File: src/rtl/gmii_demux.sv
// gmii_demux: routes each received frame to one of NUM_OUTPUTS byte streams.
// The first byte of every frame selects the output port and is kept as byte 0.
// Each port owns a FIFO with a committed pointer, so a frame only becomes
// visible once its last byte is stored; overflowing frames are rolled back.
// Optional feature macro: GMII_DEMUX_DROP_COUNT_EN adds a saturating
// Drop_count output counting frames dropped for a bad index or overflow.
module gmii_demux #(
    parameter int NUM_OUTPUTS = 2,
    parameter int FIFO_DEPTH  = 64
) (
    input  logic                        Clk,
    input  logic                        Rst_n,
    input  logic [7:0]                  Input_data,
    input  logic                        Input_valid,
    input  logic                        Input_last,
    output logic [NUM_OUTPUTS-1:0][7:0] Output_data,
    output logic [NUM_OUTPUTS-1:0]      Output_valid,
    output logic [NUM_OUTPUTS-1:0]      Output_last,
    input  logic [NUM_OUTPUTS-1:0]      Output_ready
`ifdef GMII_DEMUX_DROP_COUNT_EN
    ,
    output logic [31:0]                 Drop_count
`endif
);

    localparam int AW = $clog2(FIFO_DEPTH);
    localparam int PW = AW + 1;
    localparam int IW = $clog2(NUM_OUTPUTS);
    localparam int NP = 1 << IW;

    typedef enum logic [1:0] {
        IDLE,
        WRITE,
        DROP
    } state_t;

    state_t state_q, state_d;
    logic [IW-1:0] tgt_q, tgt_d;

    logic [8:0]    mem_q [NUM_OUTPUTS][FIFO_DEPTH];
    logic [PW-1:0] wr_q  [NUM_OUTPUTS];
    logic [PW-1:0] cm_q  [NUM_OUTPUTS];
    logic [PW-1:0] rd_q  [NUM_OUTPUTS];

    logic [NUM_OUTPUTS-1:0] pop;
    logic [NUM_OUTPUTS-1:0] full;
    logic [NP-1:0]          full_pad;

    logic          in_range;
    logic [IW-1:0] idx;
    logic          we;
    logic          commit;
    logic          rollback;
    logic [IW-1:0] wport;

    assign in_range = (Input_data < 8'(NUM_OUTPUTS));
    assign idx      = Input_data[IW-1:0];

    // Read side: committed data is presented directly from the read pointer;
    // a pop this cycle already counts as free space for this cycle's write.
    always_comb begin
        Output_valid = '0;
        Output_last  = '0;
        Output_data  = '0;
        pop          = '0;
        full         = '0;
        for (int unsigned i = 0; i < NUM_OUTPUTS; i++) begin
            Output_valid[i] = (rd_q[i] != cm_q[i]);
            {Output_last[i], Output_data[i]} = mem_q[i][rd_q[i][AW-1:0]];
            pop[i]  = Output_valid[i] & Output_ready[i];
            full[i] = ((wr_q[i] - rd_q[i]) == PW'(FIFO_DEPTH)) && !pop[i];
        end
    end

    // Widen the full vector so any decoded index selects a defined bit.
    always_comb begin
        full_pad = '0;
        for (int unsigned i = 0; i < NUM_OUTPUTS; i++) begin
            full_pad[i] = full[i];
        end
    end

    // Write FSM: decide per input byte whether to store, commit, roll back or discard.
    always_comb begin
        state_d  = state_q;
        tgt_d    = tgt_q;
        we       = 1'b0;
        commit   = 1'b0;
        rollback = 1'b0;
        wport    = tgt_q;
        if (Input_valid) begin
            unique case (state_q)
                IDLE: begin
                    if (in_range && !full_pad[idx]) begin
                        we    = 1'b1;
                        wport = idx;
                        if (Input_last) begin
                            commit = 1'b1;
                        end else begin
                            state_d = WRITE;
                            tgt_d   = idx;
                        end
                    end else if (!Input_last) begin
                        state_d = DROP;
                    end
                end
                WRITE: begin
                    if (full_pad[tgt_q]) begin
                        // Partial frame is abandoned by restoring the write pointer.
                        rollback = 1'b1;
                        state_d  = Input_last ? IDLE : DROP;
                    end else begin
                        we = 1'b1;
                        if (Input_last) begin
                            commit  = 1'b1;
                            state_d = IDLE;
                        end
                    end
                end
                DROP: begin
                    if (Input_last) begin
                        state_d = IDLE;
                    end
                end
                default: state_d = IDLE;
            endcase
        end
    end

    // FSM state and frame target register.
    always_ff @(posedge Clk or negedge Rst_n) begin
        if (!Rst_n) begin
            state_q <= IDLE;
            tgt_q   <= '0;
        end else begin
            state_q <= state_d;
            tgt_q   <= tgt_d;
        end
    end

    // Per-port write, committed and read pointers.
    always_ff @(posedge Clk or negedge Rst_n) begin
        if (!Rst_n) begin
            for (int unsigned i = 0; i < NUM_OUTPUTS; i++) begin
                wr_q[i] <= '0;
                cm_q[i] <= '0;
                rd_q[i] <= '0;
            end
        end else begin
            for (int unsigned i = 0; i < NUM_OUTPUTS; i++) begin
                if (pop[i]) begin
                    rd_q[i] <= rd_q[i] + PW'(1);
                end
                if (wport == IW'(i)) begin
                    if (rollback) begin
                        wr_q[i] <= cm_q[i];
                    end else if (we) begin
                        wr_q[i] <= wr_q[i] + PW'(1);
                        if (commit) begin
                            cm_q[i] <= wr_q[i] + PW'(1);
                        end
                    end
                end
            end
        end
    end

    // FIFO storage: byte plus end-of-frame flag.
    always_ff @(posedge Clk) begin
        for (int unsigned i = 0; i < NUM_OUTPUTS; i++) begin
            if (we && (wport == IW'(i))) begin
                mem_q[i][wr_q[i][AW-1:0]] <= {Input_last, Input_data};
            end
        end
    end

`ifdef GMII_DEMUX_DROP_COUNT_EN
    logic        drop_inc;
    logic [31:0] drop_cnt_q;

    assign drop_inc = Input_valid &&
                      (((state_q == IDLE) && !(in_range && !full_pad[idx])) ||
                       ((state_q == WRITE) && full_pad[tgt_q]));
    assign Drop_count = drop_cnt_q;

    // Saturating count of frames rejected for a bad index or overflow.
    always_ff @(posedge Clk or negedge Rst_n) begin
        if (!Rst_n) begin
            drop_cnt_q <= '0;
        end else if (drop_inc && (drop_cnt_q != '1)) begin
            drop_cnt_q <= drop_cnt_q + 32'd1;
        end
    end
`endif

endmodule

File: config.mk
export PLATFORM = ihp-sg13g2
export DESIGN_NAME = gmii_demux
export DESIGN_NICKNAME = d
export VERILOG_FILES = /design/src/rtl/gmii_demux.sv
export SDC_FILE = /design/constraint.sdc
export NUM_CORES = 1
export LEC_CHECK = 0
export BUFFER_PORTS_ARGS = -buffer_cell sg13g2_buf_2
export CAP_MARGIN = 20
export CORE_MARGIN = 20
export CORE_UTILIZATION = 45
export CTS_CLUSTER_SIZE = 4
export DETAILED_ROUTE_END_ITERATION = 8
export GPL_TIMING_DRIVEN = 0
export PLACE_DENSITY = 0.76
export SYNTH_ARGS = -nofsm -noshare
export SYNTH_HDL_FRONTEND = slang
export SYNTH_SLANG_ARGS = --single-unit
File: constraint.sdc
create_clock -name Clk -period 2 [get_ports Clk]
set_clock_uncertainty 0.2 [all_clocks]
set_input_delay 0.4 -clock Clk [delete_from_list [all_inputs] [get_ports Clk]]
set_output_delay 0.4 -clock Clk [all_outputs]
set_load 0.05 [all_outputs]
==> impl_summary.md, run 1 <==
Status
The flow ran to the end, but the final reports show violations. The final reports fail on fanout limit, setup timing.

Power and ir drop
The maximum resistive drop on vdd is 14.7 mV. The static leakage is 6830 nW. For this design the ratio of total power to cell area is 652 nW/um^2.

Route
In the routed design, unresolved DRC markers number 0. Before antenna repair, the detailed router went through 5 iterations. After detailed routing, the average wire length per cell comes to 50.1 um. Detailed routing placed a total of 30900 um of wire on Metal4.

The count of routing violations after the opening detailed-route iteration is 3440. The final route contains 40154 vias. For this block, wires on Metal2 add up to 137000 um. The Metal3 wirelength from detailed routing is 119000 um. Dividing the detail-routed via count by the number of cells gives 6.97.

After detailed routing, the total wire length is 289000 um. The count of nets left with antenna violations once routing finished came out at 0.

Floorplanning
The vertical die dimension is 518 um. The die covers 268000 um^2. For this configuration, the core starts out at a cell density of 45.6%. 34 I/O pins were placed. The die is 518 um wide. Tap insertion was completed with 0 tapcells. The number of core rows is 125. The floorplan core area is 226000 um^2.

Timing
The smallest clock period supported by the final layout is computed as 2.71 ns. The number of max-fanout violations in the final report came to 1. The slew at the pin closest to its max-slew limit is 0.588 ns. The final period utilization is 136%.

The final hold violation count is 0. Static timing analysis puts the maximum clock frequency at 368 MHz. Measured against its own limit, the worst slew margin works out to 76.6%. Setup repair after global routing could not meet its margin everywhere. The setup slack after layout is -0.715 ns.

Setup violations remaining at the end of the flow were counted as 1181. The number of slew-limit violations in the final report is 0. The setup total negative slack is -338.11 ns.

Place
In this run the tool buffered the top-level ports with 24 buffer cells. Counting tap cells, the placed design contains a total of 5226 instances. The post-detailed-placement cell area is 114000 um^2. Routability-driven placement finished with a final weighted congestion of 0.502. Detailed placement finished with a half-perimeter wire length of 198000 um.

Worst setup path
In this run the worst path has a maximum fanout of 7. The worst path required time is 1.40 ns. The category of the most critical setup path is reg -> out. The worst setup path is captured at a primary output. On the critical path the largest part of the delay comes from buffers and inverters. STA puts the critical path data arrival time at 2.11 ns. The worst setup path is launched from a flip-flop. The slowest stage of the critical path belongs to the cell sg13g2_mux4_1.

The cell repeated most along the worst path is sg13g2_buf_16. The stage delay of the slowest cell on the critical path is 0.28 ns. The signal on the critical path passes through buf_8 > buf_16 > buf_16 > buf_16 > buf_16 > buf_1 > mux4_1 > mux4_1 > a22oi_1 > nand2_2 > buf_8. The buffers plus inverters on the worst setup path is 7.

The setup check on the worst reg-to-reg path leaves a slack of -0.48 ns.

Global route
The initial antenna violation count is 2. For this run the aggregate overflow at the end of global routing stands at 0. The first global-routing pass estimated 383000 um of wire. The via count of the first global-routing pass is 40339.

Global routing used 13.1% of the available tracks across all layers. Entering global routing, the biggest net connects 17 pins.

Layout
Measured on the finished design, the core utilization comes to 62.6%. The final layout contains 5755 nets. The finished cells cover 141000 um^2. Relative to the synthesized area, the layout overhead comes to 37.3%. The most common cell after layout, fill and taps aside is sg13g2_dfrbpq_1. The layout cell share with drive strength beyond 1 is 17.4%. After the flow finishes, the layout carries non-filler instances totaling 5762. The library cells used most frequently in the layout, excluding fill and tap cells, are 1196 x sg13g2_dfrbpq_1, 1152 x sg13g2_tiehi, 1130 x sg13g2_mux2_1.

Synth
The count of unique library cells instantiated by Yosys is 38. The instance count of the mapped netlist is 3684. Averaged over all synthesized cells, the footprint is 27.9 um^2.

After synthesis, flip-flops and latches occupy 57.0% of the total area. The synthesized flop and latch total is 1197. By area the synthesized netlist is led by sg13g2_dfrbpq_1 57%, sg13g2_mux2_1 20%, sg13g2_mux4_1 14%. The netlist area before placement is 103000 um^2. The most area-hungry cell type in the Yosys netlist is sg13g2_dfrbpq_1. The count of yosys warnings during synthesis is 1. The portion of synthesized cell area occupied by the leading cell type is 57.0%.

Clocking
The H-tree was split into 6 levels. The largest buffer count on any clock path is 4. TritonCTS built the clock tree.

In this run, CTS created clock tree buffers numbering 381. The clock slew at the register clock pins of the worst setup and hold paths is 0.02 ns. Clock latency on the worst-skew pair, taken at its later pin, is 0.44 ns.

CTS saw 1197 sinks. CTS placed an instance of sg13g2_buf_16 at the clock tree root.

Flow run
The max-cap check violation count is 0.

Worst hold path
In this run the worst hold path is classified as reg -> reg.
[final cells by class]
| type | instances | area (um^2) |
|---|---|---|
| timing repair buffer | 536 | 10100 |
| tie | 1152 | 8360 |
| fill | 9198 | 84500 |
| inverter | 17 | 92.5 |
| sequential | 1197 | 58600 |
| clock inverter | 2 | 12.7 |
| buffer | 442 | 6050 |
| antenna | 1 | 5.44 |
| clock buffer | 401 | 18200 |
| multi-input combinational | 2014 | 39700 |
[what timing repair did]
item | 4_1_cts | 5_1_grt
gates resized for setup | 775 | 202
hold buffers | 2 | 1
endpoints found under the setup margin | 1214 | 1199
setup buffers | 114 | 39
pin swaps | 36 | 23
endpoints found under the hold margin | 4 | 1
[registers in the layout (all words and copies together), names as in the netlist]
signal / flops
mem_q: 1152
cm_q: 14
rd_q: 14
wr_q: 14
state_q: 2
tgt_q: 1
[Yosys cell counts]
| library cell | instances |
|---|---|
| sg13g2_dfrbpq_1 | 1197 |
| sg13g2_mux2_1 | 1130 |
| sg13g2_mux4_1 | 367 |
| sg13g2_buf_1 | 250 |
| sg13g2_buf_4 | 116 |
| sg13g2_nand2_1 | 101 |
| sg13g2_nand3_1 | 97 |
| sg13g2_buf_2 | 69 |
| sg13g2_o21ai_1 | 40 |
| sg13g2_nor2_1 | 36 |
| sg13g2_nor3_1 | 33 |
| sg13g2_a22oi_1 | 28 |
| sg13g2_xnor2_1 | 28 |
| sg13g2_nor2b_1 | 24 |
| sg13g2_xor2_1 | 23 |
| sg13g2_buf_8 | 20 |
| sg13g2_and2_1 | 17 |
| sg13g2_inv_1 | 17 |
| sg13g2_a21oi_1 | 15 |
| sg13g2_nand4_1 | 15 |
| sg13g2_nand2b_1 | 10 |
| sg13g2_and3_2 | 6 |
| sg13g2_nor4_1 | 6 |
| sg13g2_or4_1 | 6 |
| sg13g2_nor2b_2 | 4 |
| sg13g2_nor3_2 | 4 |
| sg13g2_a21oi_2 | 3 |
| sg13g2_nor4_2 | 3 |
| sg13g2_or2_1 | 3 |
| sg13g2_or3_1 | 3 |
| sg13g2_a21o_1 | 2 |
| sg13g2_and3_1 | 2 |
| sg13g2_and4_1 | 2 |
| sg13g2_nand3b_1 | 2 |
| sg13g2_nor2_2 | 2 |
| sg13g2_a221oi_1 | 1 |
| sg13g2_nand2b_2 | 1 |
| sg13g2_tiehi | 1 |
[power by group]
part / switching [mW] / internal [mW]
Sequential: 0.196 / 33.0
Combinational: 7.46 / 11.6
Clock: 10.7 / 29.1
[per-stage QoR]
step,hold slack (ns),setup WS (ns),power (mW)
6_report,0.0858,-0.715,92.1
5_1_grt,0.0220,-0.925,93.3
4_1_cts,0.0120,-0.756,90.8
3_5_place_dp,0.0765,-1.36,48.6
3_3_place_gp,0.0711,-0.792,47.7
2_1_floorplan,0.0622,0.00630,44.5
[final timing paths]
path | from | end | depth (start not counted)
worst max register to register | rd_q[1] | mem_q[0][719] | 16
worst min-delay path | mem_q[0][638] | mem_q[0][638] | 2
min in group asynchronous | Rst_n | tgt_q | 3
max in group asynchronous | Rst_n | cm_q[0] | 4
worst min register to register | mem_q[0][638] | mem_q[0][638] | 2
worst max-delay path | rd_q[7] | Output_data[7] | 11
[layer usage]
metal	track usage [%]	vias to the layer above	share of wire, %
Metal4	2.87	171	11
Metal3	20.0	2372	41
Metal5	0.173	-	0.72
Metal2	30.7	19645	48
Metal1	-	17966	-
[cells by family (layout without fill, tap and decap cells)]
logic type	Yosys count	count (layout)	synth area share [%]
multiplexers	1497	1497	33.5
XOR/XNOR	51	51	0.720
flip-flops	1197	1197	57.0
other	1	1153	0.00706
AO/OA/AOI/OAI	89	89	0.862
buffers and inverters	472	1398	4.56
AND/OR/NAND/NOR	377	377	3.30
[worst register-to-register path, delay by kind of cell (launching register included)]
| family | cells | stage delay, ns |
|---|---|---|
| buffers and inverters | 10 | 1.10 |
| AOI/OAI and AO/OA | 3 | 0.53 |
| DFF | 1 | 0.19 |
| and+or+nand+nor | 2 | 0.15 |
| xor gates and xnor gates | 1 | 0.15 |
Note: power is estimated with default switching activity, not from simulation.
==> inputs of run 2 (changes only) <==
Settings changed: REMOVE_ABC_BUFFERS set to 1.
==> run 2 against run 1 <==
  * The run still ends with fanout limit, setup timing unresolved
  * Flip-flop and latch count is the same
  * Maximum frequency grew 1.9%
  * Sequential power is essentially flat
  * Final cell count shrank 5.1%
  * Wire length shrank 24%
  * Register-to-register slack lost 0.08 ns
  * Clock-buffer cell count is the same
  * Sequential share of layout area grew 2.2 points
  * Core utilization shrank 3.1 points
  * First-iteration DRC count shrank 39%
  * Worst hold slack lost 0.041 ns
  * Non-clock buffer count shrank 296
  * Largest cell class unchanged
==> impl_summary.md, run 2 (synthesis results as in run 1) <==
Status
Run status: complete, but fails checks (unchanged). Violations in the final reports: fanout limit, setup timing (unchanged).

Global route
The global routing usage summed across all routing layers is 10.2% (was 13.1%). The total grt overflow came to 0 (unchanged). The via count of the first global-routing pass is 37858 (was 40339). The first-pass GRT wire length was 314000 um (was 383000 um). The maximum number of pins on one net before global-route repair came to 17 (unchanged). The initial antenna violation count is 2 (unchanged).

Power and ir drop
The power dissipated by switching net loads is 16.2 mW (was 18.3 mW). The internal power summed over all cells is 72.5 mW (was 73.7 mW). The maximum resistive drop on vdd is 12.2 mV (was 14.7 mV).

The sequential fraction of design power is 37.6% (was 36.1%). The clock network fraction of total power is 44.4% (was 43.2%). The power per cell area is 661 nW/um^2 (was 652 nW/um^2). The share of power burned in combinational logic came to 18.0% (was 20.7%). The static leakage is 7090 nW (was 6830 nW). The switching portion of total power is 18.3% (was 19.9%).

Timing
The final period utilization was 133% (was 136%). The final hold violation count is 0 (unchanged). The shortest period the worst path allows is 2.66 ns (was 2.71 ns). The maximum frequency from static timing analysis is 376 MHz (was 368 MHz).

The setup slack after layout is -0.663 ns (was -0.715 ns). The number of setup violations in the final report is 1191 (was 1181). RSZ-0062 raised after global routing: true (unchanged). The number of slew-limit violations in the final report came to 0 (unchanged). The headroom to the max-slew limit is 72.3% (was 76.6%).

The slew at the pin closest to its max-slew limit is 0.694 ns (was 0.588 ns). The number of max-fanout violations in the final report is 1 (unchanged).

Floorplanning
The initial cell density of the core is 45.6% (unchanged). The number of core rows is 125 (unchanged). The die extent in x was 518 um (unchanged). The floorplan core area was 226000 um^2 (unchanged).

The die area is 268000 um^2 (unchanged). The total I/O pin count is 34 (unchanged). The vertical die dimension came to 518 um (unchanged).

The inserted tap cell count is 0 (unchanged).

Worst setup path
The critical path data arrival time is 2.06 ns (was 2.11 ns). The category of the most critical setup path is reg -> out (unchanged). The kind of start point of the critical path is a flip-flop (unchanged).

The capturing point of the worst reg2reg path is mem_q[0][853] (was mem_q[0][719]). The worst-path maximum fanout is 8 (was 7). The internal reg-to-reg setup slack came to -0.56 ns (was -0.48 ns). The worst path required time came to 1.40 ns (about the same).

The origin of the critical flop-to-flop path is rd_q[0] (was rd_q[1]). The worst reg-to-reg path cell count is 18 (was 16). The endpoint kind of the worst setup timing path is a primary output (unchanged).

Route
The routed via count divided by cell count is 6.54 (was 6.97). The number of remaining DRC errors was 0 (unchanged). The routed wirelength normalized by instance count is 40.3 um (was 50.1 um). The Metal3 wirelength from detailed routing is 94400 um (was 119000 um).

The number of nets still failing antenna checks after routing was 0 (unchanged). The first-pass detailed-route iteration total is 5 (unchanged). The count of routing violations after the opening detailed-route iteration is 2086 (was 3440).

The sum of Metal4 wire segment lengths after detailed routing came to 8360 um (was 30900 um). The Metal2 wire length is 117000 um (was 137000 um). The total detailed-routing wirelength is 220000 um (was 289000 um). The total via count after detailed routing came to 35737 (was 40154).

Clocking
The clock latency on the worst-skew pair was 0.43 ns (was 0.44 ns). The CTS tree was done (unchanged). The clock slew at the register clock pins of the worst setup and hold paths is 0.02 ns (about the same).

The clock net sink count is 1197 (unchanged). The total of hold buffers inserted after clock tree synthesis is 0 (was 2). The H-tree level count is 6 (unchanged). The clock root buffer master was sg13g2_buf_16 (unchanged). The number of buffers created by CTS is 381 (unchanged). The largest buffer count on any clock path is 4 (unchanged).

Layout
The flip-flop count of the largest register, all copies and words added came to 1152 (unchanged). Commonest cells after routing, fill and taps aside: 1187 x sg13g2_dfrbpq_1, 1152 x sg13g2_tiehi, 1130 x sg13g2_mux2_1 (was 1196 x sg13g2_dfrbpq_1, 1152 x sg13g2_tiehi, 1130 x sg13g2_mux2_1). The signed area change from the synthesized netlist to the final layout is 30.5% (was 37.3%). The number of fill cells in the layout is 9676 (was 9198).

The sequential cell area was 58700 um^2 (was 58600 um^2). The layout cell share with drive strength beyond 1 is 14.6% (was 17.4%). The total area of multi-input combinational cells is 39800 um^2 (was 39700 um^2). The final cell count without fillers came to 5466 (was 5762). The most common cell after layout, fill and taps aside is sg13g2_dfrbpq_1 (unchanged). The final net count is 5459 (was 5755).

Place
The port buffer count is 33 (was 24). The global placer's final weighted congestion is 0.472 (was 0.502). The detailed-placement wirelength estimate is 152000 um (was 198000 um). The total instance count after detailed placement is 4947 (was 5226). The worst-case setup slack after placement is -2.10 ns (was -1.36 ns).

Flow run
The max-cap check violation count was 0 (unchanged).

Worst hold path
The number of cells on the worst hold path is 4 (was 2). The worst-case hold path end point is state_q[1] (was mem_q[0][638]). The class of the worst hold path is in -> reg (was reg -> reg). The beginning of the worst hold path is Input_valid (was mem_q[0][638]).
[run 2: per-layer routing]
layer   share of wire (%)  global-route usage, %
Metal5               0.37                  0.131
Metal2                 53                   24.9
Metal3                 43                   16.1
Metal4                3.8                  0.528
[run 2: per-stage QoR]
stage	cell area [um^2]	util [%]	power (mW)	hold slack [ns]	setup TNS, ns
after floorplan	107000	-	44.3	0.0622	-5973.35
after global placement	107000	47.4	44.5	0.0716	-9170.20
after detailed placement	111000	49.1	46.9	0.0778	-1804.59
after CTS	132000	58.7	87.5	0.00138	-320.68
after global routing	134000	59.5	90.2	0.0117	-507.39
final	134000	59.5	88.7	0.0445	-428.28
[run 2: worst max path at each step]
| stage | startpoint | endpoint | slack, ns |
|---|---|---|---|
| 3_3_place_gp | rd_q[0] | mem_q[0][915] | -9.04 |
| 3_5_place_dp | rd_q[1] | mem_q[0][694] | -2.10 |
| 5_1_grt | rd_q[7] | Output_data[7] | -0.81 |
| 6_report | rd_q[7] | Output_last[0] | -0.66 |
| 2_1_floorplan | rd_q[0] | mem_q[0][693] | -5.58 |
| 4_1_cts | rd_q[7] | Output_data[3] | -0.69 |
[run 2: timing repair]
action	in CTS	in global routing
setup buffers	81	49
resized for setup	551	143
pin swaps	47	15
setup endpoints to repair	1217	1191
[run 2: critical path, stage by stage, from the launching register on]
cell and delay (ns):
sg13g2_dfrbpq_2 0.20, sg13g2_buf_8 0.08, sg13g2_buf_16 0.08, sg13g2_buf_8 0.09, sg13g2_buf_16 0.09, sg13g2_mux4_1 0.28, sg13g2_mux4_1 0.23, sg13g2_a22oi_1 0.30
sg13g2_nand2_2 0.15, sg13g2_buf_8 0.13
[run 2: final cells by class]
type                       count  share of cell area [%]
multi-input combinational   2014                    29.6
clock inverter                 2                 0.00947
timing repair buffer         682                    6.77
clock buffer                 401                    13.6
antenna                        1                 0.00406
tie                         1152                    6.23
inverter                      17                  0.0690
sequential                  1197                    43.7
[run 2: power groups by stage]
stage                     clock network (mW)  logic, mW  registers [mW]
after floorplan                            0       9.59            34.7
after global placement                     0       9.51            35.0
after detailed placement                   0       13.4            33.5
after CTS                               39.3       14.9            33.3
after global routing                    40.4       16.4            33.3
final                                   39.4       16.0            33.3
==> inputs of run 3 (changes only) <==
Settings changed: RECOVER_POWER set to 100, SLEW_MARGIN set to 0.
==> run 3 against run 2 <==
  * The run still ends with fanout limit, setup timing unresolved
  * Critical endpoint is now Output_last[1]
  * Power hardly changed
  * Critical path depth stayed put
  * Via count is 0.21% lower
  * Final cell count did not move
  * Die area unchanged
  * Core utilization about the same
  * Clock power is essentially flat
  * Maximum frequency down 0.25%
  * Flip-flop and latch count is the same
  * Combinational power about the same
==> impl_summary.md, run 3 (synthesis results as in run 1) <==
Place
The post-detailed-placement cell area is 111000 um^2 (unchanged). The port buffer count is 33 (unchanged). The global placer's final weighted congestion is 0.472 (unchanged).

The detailed-placement wirelength estimate was 152000 um (unchanged). The total instance count after detailed placement came to 4947 (unchanged).

Worst hold path
The number of cells on the worst hold path is 4 (unchanged). The class of the worst hold path is in -> reg (unchanged).

Layout
The final standard cell area without fillers was 134000 um^2 (about the same). The number of fill cells in the layout is 9686 (was 9676). The final cell count without fillers is 5466 (unchanged). Commonest cells after routing, fill and taps aside: 1188 x sg13g2_dfrbpq_1, 1152 x sg13g2_tiehi, 1130 x sg13g2_mux2_1 (was 1187 x sg13g2_dfrbpq_1, 1152 x sg13g2_tiehi, 1130 x sg13g2_mux2_1).

The final net count was 5459 (unchanged). The signed area change from the synthesized netlist to the final layout is 30.4% (was 30.5%). The sequential cell area was 58700 um^2 (about the same). The most common cell after layout, fill and taps aside is sg13g2_dfrbpq_1 (unchanged). The total area of multi-input combinational cells is 39700 um^2 (was 39800 um^2).

The layout cell share with drive strength beyond 1 is 14.5% (was 14.6%). The flip-flop count of the largest register, all copies and words added came to 1152 (unchanged).

Flow run
The max-cap check violation count is 0 (unchanged).

Worst setup path
Cells along the critical path: buf_16 > buf_1 > buf_8 > buf_16 > mux4_1 > mux4_1 > a22oi_1 > nand2_2 > buf_8 (was buf_8 > buf_16 > buf_8 > buf_16 > mux4_1 > mux4_1 > a22oi_1 > nand2_2 > buf_8). The critical path data arrival time is 2.07 ns (was 2.06 ns). The worst-path maximum fanout was 8 (unchanged). The highest-delay cell along the critical path is sg13g2_a22oi_1 (unchanged). The worst reg-to-reg path cell count is 15 (was 18). The critical path depth in cells is 9 (unchanged). The category of the most critical setup path is reg -> out (unchanged). The stage delay of the slowest cell on the critical path came to 0.25 ns (was 0.30 ns).

The worst path required time is 1.40 ns (about the same). The gate family responsible for the most delay along the worst path is buffers and inverters (was multiplexers). The endpoint kind of the worst setup timing path is a primary output (unchanged).

The buffers plus inverters on the worst setup path is 5 (unchanged). The kind of start point of the critical path was a flip-flop (unchanged).

Route
The number of remaining DRC errors was 0 (unchanged). The Metal2 wire length is 117000 um (about the same). The routed wirelength normalized by instance count came to 40.3 um (about the same). The sum of Metal4 wire segment lengths after detailed routing is 8320 um (was 8360 um). The total detailed-routing wirelength is 220000 um (about the same). The routed via count divided by cell count is 6.52 (was 6.54).

The number of nets still failing antenna checks after routing is 0 (unchanged). The Metal3 wirelength from detailed routing came to 94600 um (was 94400 um). The total via count after detailed routing is 35662 (was 35737). The highest signal layer in the routed design was Metal5 (unchanged).

The count of routing violations after the opening detailed-route iteration is 2060 (was 2086). The first-pass detailed-route iteration total was 5 (unchanged).

Floorplanning
The die area is 268000 um^2 (unchanged). The die extent in x is 518 um (unchanged). The floorplan core area is 226000 um^2 (unchanged). The number of core rows is 125 (unchanged). The initial cell density of the core came to 45.6% (unchanged). The total I/O pin count came to 34 (unchanged). The vertical die dimension was 518 um (unchanged). The inserted tap cell count came to 0 (unchanged).

Global route
The global routing usage summed across all routing layers is 10.2% (unchanged). The via count of the first global-routing pass is 37858 (unchanged). The total grt overflow is 0 (unchanged). The initial antenna violation count is 3 (was 2). The first-pass GRT wire length is 314000 um (unchanged). The maximum number of pins on one net before global-route repair is 17 (unchanged).

Status
Run status: complete, but fails checks (unchanged). Violations in the final reports: fanout limit, setup timing (unchanged).

Power and ir drop
The power after layout came to 88.7 mW (about the same). The power per cell area is 661 nW/um^2 (about the same). The static leakage was 7090 nW (about the same). The maximum resistive drop on vdd is 12.3 mV (was 12.2 mV).

Timing
The number of setup violations in the final report came to 1200 (was 1191). The number of max-fanout violations in the final report was 1 (unchanged). The maximum frequency from static timing analysis is 375 MHz (was 376 MHz). The setup slack after layout is -0.670 ns (was -0.663 ns). The final period utilization was 133% (about the same). The number of slew-limit violations in the final report is 0 (unchanged).

The slew at the pin closest to its max-slew limit is 0.653 ns (was 0.694 ns). The shortest period the worst path allows is 2.67 ns (was 2.66 ns). RSZ-0062 raised after global routing: true (unchanged). The final hold violation count is 0 (unchanged). The setup total negative slack was -511.42 ns (was -428.28 ns).

The headroom to the max-slew limit is 74.0% (was 72.3%).

Clocking
The clock latency on the worst-skew pair is 0.44 ns (was 0.43 ns). The largest buffer count on any clock path is 4 (unchanged). The clock root buffer master is sg13g2_buf_16 (unchanged). The CTS tree is done (unchanged). The number of buffers created by CTS is 381 (unchanged).

The clock net sink count is 1197 (unchanged). The clock slew at the register clock pins of the worst setup and hold paths was 0.02 ns (about the same). The H-tree level count is 6 (unchanged).
[run 3: worst min-delay path, stage by stage]
cell and delay (ns):
sg13g2_buf_2 0.07, sg13g2_o21ai_1 0.04, sg13g2_nand2_1 0.05, sg13g2_nand3_1 0.04
[run 3: metrics by stage]
step	hold WS (ns)	utilization, %	worst slack (ns)
floorplan	0.0622	-	-5.58
global placement	0.0716	47.4	-9.04
detailed placement	0.0778	49.1	-2.10
CTS	0.00138	58.7	-0.688
global route	0.0117	59.4	-0.808
finish	0.0439	59.4	-0.670
[run 3: per-layer routing]
layer / global-route usage (%) / vias up
Metal4: 0.528 / 38
Metal1: - / 17388
Metal3: 16.1 / 962
Metal2: 24.9 / 17274
Metal5: 0.131 / -
[run 3: timing repair]
item	CTS	global route
endpoints found under the setup margin	1217	1191
pin swaps	47	15
hold buffers	0	0
setup buffers	81	49
gates resized for setup	551	143
[run 3: cell type report]
| type | instances | area share [%] |
|---|---|---|
| Sequential cell | 1197 | 43.7 |
| Clock inverter | 2 | 0.00947 |
| Timing Repair Buffer | 682 | 6.77 |
| Multi-Input combinational cell | 2014 | 29.6 |
| Antenna cell | 1 | 0.00406 |
| Tie cell | 1152 | 6.23 |
| Clock buffer | 401 | 13.6 |
| Inverter | 17 | 0.0690 |
[run 3: path summary, 6_finish.rpt]
path / startpoint / endpoint / slack (ns)
worst min register to register: mem_q[0][755] / mem_q[0][755] / 0.09
min in group asynchronous: Rst_n / cm_q[4] / 0.29
worst max-delay path: rd_q[0] / Output_last[1] / -0.67
worst min-delay path: Input_valid / state_q[1] / 0.04
worst max register to register: rd_q[7] / mem_q[0][202] / -0.61
max in group asynchronous: Rst_n / cm_q[8] / 0.59
[run 3: power breakdown]
group / internal [mW] / switching [mW]
clock: 29.0 / 10.3
combinational: 10.4 / 5.62
sequential: 33.1 / 0.249
